--- src/rtl/cordic_sqrt_initiator.sv ---
// Synchronous initiator for the asynchronous CORDIC square-root unit: valid/ready in,
// four-phase START/FINISHED to the unit, valid/ready out with negative screening and timeout.
module cordic_sqrt_initiator #(
  parameter int FP32           = 31,
  parameter int SYNC_STAGES    = 2,
  parameter int TIMEOUT_CYCLES = 1024
) (
  input  logic          ck,
  input  logic          arst,
  input  logic          in_valid,
  output logic          in_ready,
  input  logic [FP32:0] in_data,
  output logic          START,
  output logic [FP32:0] DATA_I,
  input  logic          FINISHED,
  input  logic [FP32:0] DATA_O,
  output logic          out_valid,
  input  logic          out_ready,
  output logic [FP32:0] out_data,
  output logic          out_err
);

  localparam int W    = FP32 + 1;
  localparam int CMAX = (TIMEOUT_CYCLES > SYNC_STAGES) ? TIMEOUT_CYCLES : SYNC_STAGES + 1;
  localparam int CW   = $clog2(CMAX + 1);

  localparam logic [CW-1:0] CNT_TO   = CW'(TIMEOUT_CYCLES - 1);
  localparam logic [CW-1:0] CNT_SYNC = CW'(SYNC_STAGES);
  localparam logic [W-1:0]  QNAN     = W'(32'h7FC0_0000);
  localparam logic [W-1:0]  NEG_ZERO = {1'b1, {FP32{1'b0}}};

  typedef enum logic [2:0] {
    S_DRAIN,
    S_IDLE,
    S_SETUP,
    S_REQ,
    S_RELEASE,
    S_OUT
  } state_t;

  state_t              state_q, state_d;
  logic [SYNC_STAGES-1:0] sync_q;
  logic                fin_s;
  logic                start_q, start_d;
  logic [W-1:0]        data_i_q, data_i_d;
  logic [W-1:0]        out_data_q, out_data_d;
  logic                out_err_q, out_err_d;
  logic [CW-1:0]       cnt_q, cnt_d;

  always_ff @(posedge ck) begin
    if (arst) sync_q <= '0;
    else      sync_q <= {sync_q[SYNC_STAGES-2:0], FINISHED};
  end

  assign fin_s = sync_q[SYNC_STAGES-1];

  always_ff @(posedge ck) begin
    if (arst) begin
      state_q    <= S_DRAIN;
      start_q    <= 1'b0;
      data_i_q   <= '0;
      out_data_q <= '0;
      out_err_q  <= 1'b0;
      cnt_q      <= '0;
    end else begin
      state_q    <= state_d;
      start_q    <= start_d;
      data_i_q   <= data_i_d;
      out_data_q <= out_data_d;
      out_err_q  <= out_err_d;
      cnt_q      <= cnt_d;
    end
  end

  always_comb begin
    state_d    = state_q;
    start_d    = start_q;
    data_i_d   = data_i_q;
    out_data_d = out_data_q;
    out_err_d  = out_err_q;
    cnt_d      = cnt_q;
    unique case (state_q)
      // The synchroniser is cleared by reset, so let it refill before trusting fin_s=0.
      S_DRAIN: begin
        if (cnt_q < CNT_SYNC) cnt_d = cnt_q + 1'b1;
        else if (!fin_s)      state_d = S_IDLE;
      end
      S_IDLE: begin
        if (in_valid) begin
          if (in_data[FP32] && (in_data != NEG_ZERO)) begin
            out_data_d = QNAN;
            out_err_d  = 1'b1;
            state_d    = S_OUT;
          end else begin
            data_i_d = in_data;
            state_d  = S_SETUP;
          end
        end
      end
      S_SETUP: begin
        start_d = 1'b1;
        cnt_d   = '0;
        state_d = S_REQ;
      end
      S_REQ: begin
        if (fin_s) begin
          out_data_d = DATA_O;
          out_err_d  = 1'b0;
          start_d    = 1'b0;
          state_d    = S_RELEASE;
        end else if (cnt_q == CNT_TO) begin
          out_data_d = QNAN;
          out_err_d  = 1'b1;
          start_d    = 1'b0;
          state_d    = S_RELEASE;
        end else begin
          cnt_d = cnt_q + 1'b1;
        end
      end
      S_RELEASE: begin
        if (!fin_s) state_d = S_OUT;
      end
      S_OUT: begin
        if (out_ready) state_d = S_IDLE;
      end
      default: state_d = S_DRAIN;
    endcase
  end

  assign in_ready  = (state_q == S_IDLE);
  assign out_valid = (state_q == S_OUT);
  assign START     = start_q;
  assign DATA_I    = data_i_q;
  assign out_data  = out_data_q;
  assign out_err   = out_err_q;

endmodule
--- config.mk ---
export PLATFORM = asap7
export DESIGN_NAME = cordic_sqrt_initiator
export DESIGN_NICKNAME = d
export VERILOG_FILES = /design/src/rtl/cordic_sqrt_initiator.sv
export SDC_FILE = /design/constraint.sdc
export NUM_CORES = 1
export LEC_CHECK = 0
export BUFFER_PORTS_ARGS = -buffer_cell BUFx2_ASAP7_75t_R
export CORE_UTILIZATION = 55
export CORNER = WC
export CTS_CLUSTER_DIAMETER = 50
export DETAILED_ROUTE_END_ITERATION = 6
export GPL_TIMING_DRIVEN = 0
export PLACE_DENSITY = 0.93
export SLEW_MARGIN = 20
export SYNTH_ARGS = -nofsm -noshare
export SYNTH_HDL_FRONTEND = slang
export SYNTH_SLANG_ARGS = --single-unit
--- constraint.sdc ---
# times in ps, capacitances in fF
create_clock -name ck -period 570 [get_ports ck]
set_input_delay 85.5 -clock ck [delete_from_list [all_inputs] [get_ports ck]]
set_output_delay 85.5 -clock ck [all_outputs]
set_load 0.5 [all_outputs]
# After elaboration in Yosys (flattened, before gate mapping)
# Index checks and enable logic that the tools add are counted.
[op_classes]
reduce_logical = 10
bitwise = 1
muxes = 26
n_lt_le_gt_ge = 1
eq_ne = 17
add_sub_neg = 1
[ops]
columns = ["operator", "n"]
rows = [
  ["two-way mux 32 bit", 4],
  ["case mux 32 bit (2 select lines)", 1],
  ["two-way mux 11 bit", 3],
  ["case mux 11 bit (3 select lines)", 1],
  ["inequality test 32 bit, second input constant", 1],
  ["two-way mux 3 bit", 8],
  ["case mux 3 bit (6 select lines)", 1],
  ["inequality test 2 bit, second input constant", 7],
  ["adder 11 x 1 -> 11 bit, second input constant", 1],
  ["equality test 11 x 10 -> 1 bit, second input constant", 1],
  ["< comparator 11 x 2 -> 1 bit, second input constant", 1],
  ["AND reduction 4 bit", 2],
  ["equality test 3 x 2 -> 1 bit, second input constant", 2],
  ["equality test 3 bit, second input constant", 2],
  ["two-way mux 1 bit", 6],
  ["AND reduction 6 bit", 1],
  ["inequality test 2 x 1 -> 1 bit, second input constant", 2],
  ["case mux 1 bit (2 select lines)", 2],
  ["nonzero test 2 bit", 2],
  ["equality test 3 x 1 -> 1 bit, second input constant", 1],
  ["zero test 3 bit", 1],
  ["inequality test 3 bit, second input constant", 1],
  ["AND reduction 3 bit", 1],
  ["nonzero test 3 bit", 1],
  ["3 further kinds", 3],
]
[totals]
output_inout_bits = 68
reg_bits = 82
in_bits = 69
wordCells = 63

# Depth between registers and ports, before layout
# Gate-level depths: netlist (run 1).
[logic_depth]
depth_word = 5
depth_mapped = 9
ltp_nobuf = 6

# Least setup slack after synthesis (run 1)
# No wires, ideal clock.
[synth_timing]
path_kind = "input-to-reg"
from = "input in_data[9]"
to = "register data_i_q[21] (netlist: DATA_I[21])"
cell_stages = 8
arrival_time_ps = 465.2
n_path_buf = 3
slack_ps = 77.9
required_ps = 543.2
setup_time_ps = 26.8
path_cell_list = "OR4x1 > OR5x1 > OR4x1 > BUFx6f > AOI21x1 > BUFx6f > OA211x2 > BUFx6f"
[synth_via]
elab_chain_len = 4
[synth_lines]
columns = ["element", "line", "rtl"]
rows = [
  ["from (decl)", "12", "input logic [FP32:0] in_data,"],
  ["inequality test 32 bit", "90", "if (in_data[FP32] && (in_data != NEG_ZERO)) begin"],
  ["logical AND 1 bit", "90", ""],
  ["NOT 1 bit (no source line)", "n/a", ""],
  ["AND reduction 3 bit (no source line)", "n/a", ""],
  ["to (signal assigned)", "68", "data_i_q <= data_i_d;"],
  ["to (decl)", "45", "logic [W-1:0] data_i_q, data_i_d;"],
]
# No other way between the ends.
# A chain may end at the register's enable or synchronous reset.

# Worst setup path after layout (run 1)
[layout_timing]
from = "register cnt_q[2]"
to = "register out_data_q[14] (netlist: out_data[14])"
[layout_via]
elab_chain_len = 3
[layout_lines]
columns = ["element", "line", "rtl"]
rows = [
  ["from (decl)", "48", "logic [CW-1:0] cnt_q, cnt_d;"],
  ["from (signal assigned)", "71", "cnt_q <= cnt_d;"],
  ["equality test 11 x 10 -> 1 bit", "111", "end else if (cnt_q == CNT_TO) begin"],
  ["inequality test 3 bit (no source line)", "n/a", ""],
  ["AND reduction 4 bit (no source line)", "n/a", ""],
  ["to (signal assigned)", "69", "out_data_q <= out_data_d;"],
  ["to (decl)", "46", "logic [W-1:0] out_data_q, out_data_d;"],
]
# No other way between the ends.

==> key figures, run 1 <==
Run status
  • Status: complete, no violations

Floorplanning
  • DIE WIDTH: 13.7 um
  • Core area: 135 um2
  • Die Area: 189 um2
  • Die Ht: 13.7 um
  • Top Ports: 137
  • Row count: 43
  • Initial Util: 0.559

Critical path
  • Critical register-to-register path startpoint: cnt_q[2]
  • R2R setup slack: 43 ps
  • CP Buf/Inv Count: 3
  • Worst Reg-to-Reg Cells: 8
  • Element type at the critical path end: register
  • Critical Path RT: 664 ps
  • Crit Path Max Fanout: 10
  • Slowest stage cell on the critical path: DFFHQNx1
  • CP arrival: 621 ps
  • CP max stage delay: 116 ps
  • CP dominant cell by count: BUFx6f
  • Reg2reg end: out_data[14]
  • CP Launch Type: register
  • Worst-path cell chain: OR5x1 -> BUFx6f -> OR3x1 -> OA211x2 -> BUFx6f -> OR3x1 -> OA211x2 -> BUFx6f
  • Crit path kind: reg2reg
  • Delay-heaviest family, CP: simple AND/OR/NAND/NOR gates

STA
  • Hold violation count in the final report: 0
  • Final setup viols: 0
  • Setup TNS Final: 0 ps
  • Crit path time final: 527 ps
  • FMAX: 1.90 GHz
  • Clock Skew: 5.70 ps
  • Unrepaired setup endpoints after global routing: no
  • Relative slew slack: 0.634
  • Final WS setup: 43.2 ps
  • Slew Limit Fails: 0
  • Final period util: 0.924
  • Worst Max-Slew Pin Slew: 117 ps

Yosys
  • Seq cells post-synth: 82
  • Synth Warn #: 1
  • Compound-cell area share of the yosys netlist: 0.307
  • Main combinational cell family by area after synthesis: compound AO/OA/AOI/OAI gates
  • XOR/XNOR share of the synthesized area: 0
  • Simple-gate share of the synthesized area: 0.158
  • Average cell area after synthesis: 0.131 um2
  • Post-synthesis adder-cell area fraction: 0
  • Netlist cell types: 33
  • Syn Inst Count: 577
  • Synthesized area: 75.8 um2
  • Sequential element share of the synthesized area: 0.316
  • Net Count, Synth: 646

Final layout
  • Final Cell Area: 90.0 um2
  • # diodes: 0
  • Layout cell share with drive strength beyond 1: 0.556
  • Most frequent cells in the layout: BUFx2 (183), DFFHQNx1 (82), INVx1 (81), OA211x2 (59), BUFx6f (56)
  • Area Overhead vs Synth: 18.8%
  • Final net count: 792
  • Most common cell after layout, fill and taps aside: BUFx2

Pwr
  • Cell area power density: 4640 nW/um2
  • Total leakage power: 1470 nW
  • Max IR drop VDD: 0.00276 V

Clock tree
  • Max clock buf depth: 2
  • CTS H-tree lvls: 3
  • Worst-path clk slew: 38 ps
  • Clock latency on the worst-skew pair: 93 ps
  • CTS tree: built
  • Postcts setup bufs: 0
  • Inserted Clock Buffers: 9
  • CTS Root Cell: BUFx4
  • Hold_buf cts: 0
  • # resized after CTS: 0
  • Clk sinks: 82

Drt
  • M2 WL: 554 um
  • Routed wl M4: 159 um
  • Via/cell ratio: 7.10
  • Drt drc: 0
  • DRT Pass-1 Iters: 4
  • Final wirelength: 1610 um
  • WL/cell: 1.97 um
  • Antenna viol nets, final: 0
  • DR vias: 5779
  • DR iter-0 viols: 119
  • WL M3: 803 um

Placed design
  • Worst slack at placement: 19.7 ps
  • GPL Wtd Cong: 0.596
  • IO Port Bufs: 135
  • Placement Cell Area: 88.1 um2
  • Post-DP HPWL: 1240 um

Global route
  • Largest net degree at the start of global routing: 14
  • Congestion Overflow GR: 0
  • Vias in the first global route: 5434
  • GRT M3 Usage: 0.212
  • GR Layer Usage M4: 0.0266
  • M2 Resource Use GR: 0.218
  • First-pass GRT wire length: 2560 um
  • GR Util All Layers: 0.102
  • Gr busiest metal: M2

Worst hold path
  • HP Class: in2reg
  • Hold Path End: sync_q[0]
  • Hold path start: FINISHED
  • Worst hold path depth: 2

Run
  • Max cap viols: 0
## stage by stage
| stage | hold WS, ps | std cells | utilization | power, mW |
|---|---|---|---|---|
| 2_1_floorplan | 71.7 | 577 | - | 0.294 |
| 3_3_place_gp | 72.0 | 798 | 0.651 | 0.327 |
| 3_5_place_dp | 73.0 | 798 | 0.651 | 0.331 |
| 4_1_cts | 13.8 | 814 | 0.665 | 0.417 |
| 5_1_grt | 9.53 | 814 | 0.665 | 0.430 |
| 6_report | 15.9 | 814 | 0.665 | 0.418 |
## cells by family (layout without fill, tap and decap cells)
logic type,after synthesis,count (layout)
DFF,82,82
AOI/OAI and AO/OA,172,172
buffers and inverters,195,346
and+or+nand+nor,128,128
## how the worst max path moves through the flow
stage           startpoint  cells past startpoint            to
2_1_floorplan   in_data[9]                      8    DATA_I[21]
3_3_place_gp    in_data[9]                      9   out_data[6]
3_5_place_dp   in_data[26]                      9  out_data[14]
4_1_cts           cnt_q[2]                      8  out_data[14]
5_1_grt           cnt_q[2]                      8  out_data[14]
6_report          cnt_q[2]                      8  out_data[14]
## cell type report
class	count	area, um2
clock inverters	3	0.219
inverters	81	3.54
fillers	584	45.4
flip-flops and latches	82	23.9
plain buffers	114	13.1
multi-input cells	300	35.2
well taps	86	2.51
clock buffers	13	1.66
repair buffers	135	9.84
## layer usage
| layer | vias to the layer above | share of wire |
|---|---|---|
| M1 | 2250 | - |
| M6 | 0 | 0 |
| M3 | 447 | 0.50 |
| M4 | 110 | 0.099 |
| M7 | - | 0 |
| M5 | 2 | 0.054 |
| M2 | 2970 | 0.35 |
## state kept, by name (all words and copies together), names as in the netlist
signal    flops
state_q       3
sync_q        2
out_err       1
START         1
out_data     32
cnt_q        11
DATA_I       32
## where the power goes
part / switching, mW / total, mW / internal (mW)
Combinational: 0.0749 / 0.158 / 0.0819
Sequential: 0.00693 / 0.169 / 0.161
Clock: 0.0470 / 0.0910 / 0.0440
Total: 0.129 / 0.418 / 0.287
## cells in the mapped netlist
| cell | instances | share of area |
|---|---|---|
| OAI21x1 | 4 | 0.0062 |
| AO32x1 | 10 | 0.015 |
| AND4x1 | 12 | 0.016 |
| AO211x2 | 33 | 0.10 |
| DFFHQNx1 | 82 | 0.32 |
| BUFx12f | 3 | 0.010 |
| OR3x1 | 32 | 0.037 |
| AND2x2 | 27 | 0.031 |
| NOR2x1 | 14 | 0.016 |
| INVx1 | 81 | 0.047 |
| NOR3x1 | 1 | 0.0021 |
| BUFx6f | 56 | 0.11 |
| OR5x1 | 5 | 0.0077 |
| AO21x1 | 31 | 0.036 |
| NAND2x1 | 8 | 0.0092 |
| BUFx2 | 47 | 0.045 |
| AO22x1 | 9 | 0.016 |
| OR4x1 | 7 | 0.0094 |
| BUFx3 | 6 | 0.0069 |
| AND5x1 | 2 | 0.0031 |
| OA211x2 | 59 | 0.091 |
| AND3x1 | 15 | 0.017 |
| AND4x2 | 2 | 0.0031 |
| AOI211x1 | 1 | 0.0023 |
| NAND3x1 | 1 | 0.0021 |
| AO221x1 | 4 | 0.0077 |
| BUFx5 | 2 | 0.0031 |
| OR2x2 | 1 | 0.0012 |
| AO221x2 | 2 | 0.0042 |
| NAND2x2 | 1 | 0.0019 |
| OA21x2 | 14 | 0.019 |
| AOI21x1 | 4 | 0.0062 |
| OA22x2 | 1 | 0.0019 |
Power figures use the tool's default switching activity.
==> run 2: changes to the inputs <==
--- a/config.mk
+++ b/config.mk
@@ -6,13 +6,13 @@
 export NUM_CORES = 1
 export LEC_CHECK = 0
 export BUFFER_PORTS_ARGS = -buffer_cell BUFx2_ASAP7_75t_R
-export CORE_UTILIZATION = 55
+export CORE_UTILIZATION = 30
 export CORNER = WC
 export CTS_CLUSTER_DIAMETER = 50
 export DETAILED_ROUTE_END_ITERATION = 6
 export GPL_TIMING_DRIVEN = 0
-export PLACE_DENSITY = 0.93
-export SLEW_MARGIN = 20
+export PLACE_DENSITY = 0.62
+export SLEW_MARGIN = 10
 export SYNTH_ARGS = -nofsm -noshare
 export SYNTH_HDL_FRONTEND = slang
 export SYNTH_SLANG_ARGS = --single-unit
==> run 2 against run 1 <==
  * Critical path type unchanged
  * Count of clock-buffer cells in the layout rose by 3
  * First-iteration DRC count fell by 5.0%
  * Register-to-register slack about the same
==> key figures, run 2 (synthesis gave the netlist of run 1 again) <==
Clock tree
  • CTS tree: built
  • Max clock buf depth: 2 (unchanged)
  • CTS H-tree lvls: 3 (unchanged)
  • Inserted Clock Buffers: 9 (unchanged)
  • Clk sinks: 82 (unchanged)
  • Worst-path clk slew: 39 ps (about the same)
  • Hold_buf cts: 0 (unchanged)
  • Clock latency on the worst-skew pair: 94 ps (about the same)
  • # resized after CTS: 0 (unchanged)
  • CTS Root Cell: BUFx4
  • Postcts setup bufs: 0 (unchanged)

Critical path
  • CP Launch Type: register
  • Crit Path Max Fanout: 10 (unchanged)
  • Delay-heaviest family, CP: simple AND/OR/NAND/NOR gates
  • CP arrival: 618 ps (-2 ps)
  • Worst Reg-to-Reg Cells: 8 (unchanged)
  • Worst-path cell chain: OR5x1 -> BUFx6f -> OR3x1 -> OA211x2 -> BUFx6f -> OR3x1 -> OA211x2 -> BUFx6f
  • Reg2reg end: out_data[13]
  • Element type at the critical path end: register
  • Slowest stage cell on the critical path: DFFHQNx1
  • CP max stage delay: 114 ps (-2 ps)
  • R2R setup slack: 45 ps (about the same)
  • Critical Path RT: 663 ps (about the same)
  • CP Buf/Inv Count: 3 (unchanged)
  • CP dominant cell by count: BUFx6f
  • Crit path kind: reg2reg
  • Critical register-to-register path startpoint: cnt_q[2]

Floorplanning
  • DIE WIDTH: 17.9 um (+30%)
  • Row count: 58 (+35%)
  • Top Ports: 137 (unchanged)
  • Core area: 248 um2 (+83%)
  • Die Area: 320 um2 (+70%)
  • Die Ht: 17.9 um (+30%)
  • Initial Util: 0.306 (-0.254)

Placed design
  • Placed cells: 828 (+3.8%)
  • IO Port Bufs: 135 (unchanged)
  • Placement Cell Area: 89.0 um2 (+0.99%)
  • Post-DP HPWL: 1290 um (+4.2%)
  • GPL Wtd Cong: 0.536 (-10%)
  • Worst slack at placement: 12.9 ps (-6.80 ps)

Drt
  • Antenna viol nets, final: 0 (unchanged)
  • Drt drc: 0 (unchanged)
  • WL/cell: 2.01 um (+2.2%)
  • Via/cell ratio: 6.57 (-7.5%)
  • Final wirelength: 1700 um (+5.9%)
  • DR vias: 5542 (-4.1%)
  • DR iter-0 viols: 113 (-5.0%)
  • DRT Pass-1 Iters: 6 (+2)

Final layout
  • Layout cell share with drive strength beyond 1: 0.556 (unchanged)
  • # diodes: 0 (unchanged)
  • Final Cell Area: 91.7 um2 (+1.9%)
  • Non-filler instance count after layout: 844 (+3.7%)
  • Area Overhead vs Synth: 21.0%
  • Most frequent cells in the layout: BUFx2 (184), DFFHQNx1 (82), INVx1 (81), OA211x2 (59), BUFx6f (56)
  • Most common cell after layout, fill and taps aside: BUFx2
  • Final Core Density: 0.370 (-0.295)
  • Final net count: 792 (unchanged)

Worst hold path
  • HP Class: in2reg
  • Worst hold path depth: 2 (unchanged)
  • Hold path start: FINISHED
  • Hold Path End: sync_q[0]

STA
  • Crit path time final: 525 ps (-1.45 ps)
  • Final period util: 0.922 (-0.00255)
  • Final WS setup: 44.6 ps (+1.45 ps)
  • Clock Skew: 6.06 ps (+0.367 ps)
  • FMAX: 1.90 GHz (+0.28%)
  • Hold violation count in the final report: 0 (unchanged)
  • Setup TNS Final: 0 ps (unchanged)
  • Unrepaired setup endpoints after global routing: no
  • Slew Limit Fails: 0 (unchanged)
  • Relative slew slack: 0.611 (-0.0226)
  • Final setup viols: 0 (unchanged)
  • Worst Max-Slew Pin Slew: 124 ps (+7.22 ps)

Global route
  • First-pass GRT wire length: 2610 um (+2.0%)
  • GR Util All Layers: 0.0640 (-0.0382)
  • Vias in the first global route: 5229 (-3.8%)
  • Congestion Overflow GR: 0 (unchanged)
  • Largest net degree at the start of global routing: 14 (unchanged)

Run status
  • Status: complete, no violations

Pwr
  • Total leakage power: 1490 nW (+1.4%)
  • Max IR drop VDD: 0.00171 V (-38%)
  • Cell area power density: 4880 nW/um2 (+5.2%)

Run
  • Max cap viols: 0 (unchanged)
run 2: worst reg2reg max path: stages (launching register included):
cell,delay [ps]
DFFHQNx1,114
OR5x1,84
BUFx6f,36
OR3x1,51
OA211x2,69
BUFx6f,44
OR3x1,48
OA211x2,51
BUFx6f,27
run 2: per-stage QoR:
step           power, mW  hold slack [ps]
5_1_grt            0.464             8.44
3_5_place_dp       0.332             73.1
4_1_cts            0.451             11.9
2_1_floorplan      0.294             71.7
6_report           0.448             16.4
3_3_place_gp       0.332             71.9
run 2: power by group:
part	total (mW)	switching, mW	internal, mW
clock	0.122	0.0476	0.0743
combinational	0.158	0.0744	0.0819
sequential	0.168	0.00657	0.161
total	0.448	0.129	0.318
run 2: worst max-delay path by stage:
| stage | startpoint | end | slack, ps | cells after the start |
|---|---|---|---|---|
| 2_1_floorplan | in_data[9] | DATA_I[21] | 78 | 8 |
| 3_3_place_gp | in_data[26] | out_data[31] | 11 | 9 |
| 3_5_place_dp | in_data[26] | out_data[13] | 13 | 9 |
| 4_1_cts | cnt_q[2] | out_data[13] | 51 | 8 |
| 5_1_grt | cnt_q[2] | out_data[21] | 36 | 8 |
| 6_report | cnt_q[2] | out_data[13] | 45 | 8 |
run 2: cell type report:
type                            count  area [um2]
Fill cell                        1193         156
Multi-Input combinational cell    300        35.2
Sequential cell                    82        23.9
Buffer                            114        13.1
Timing Repair Buffer              135        9.84
Inverter                           81        3.54
Tap cell                          116        3.38
Clock buffer                       16        2.70
run 2: metal layers:
| layer | part of all wire | wire length [um] | vias up | GRT usage |
|---|---|---|---|---|
| M2 | 0.41 | 693 | 2892 | 0.142 |
| M5 | 0.052 | 89 | 2 | 0.0238 |
| M7 | 0 | 0 | - | 0 |
| M3 | 0.46 | 790 | 294 | 0.125 |
| M4 | 0.074 | 125 | 104 | 0.0213 |
| M1 | - | - | 2250 | - |
| M6 | 0 | 0 | 0 | 0 |
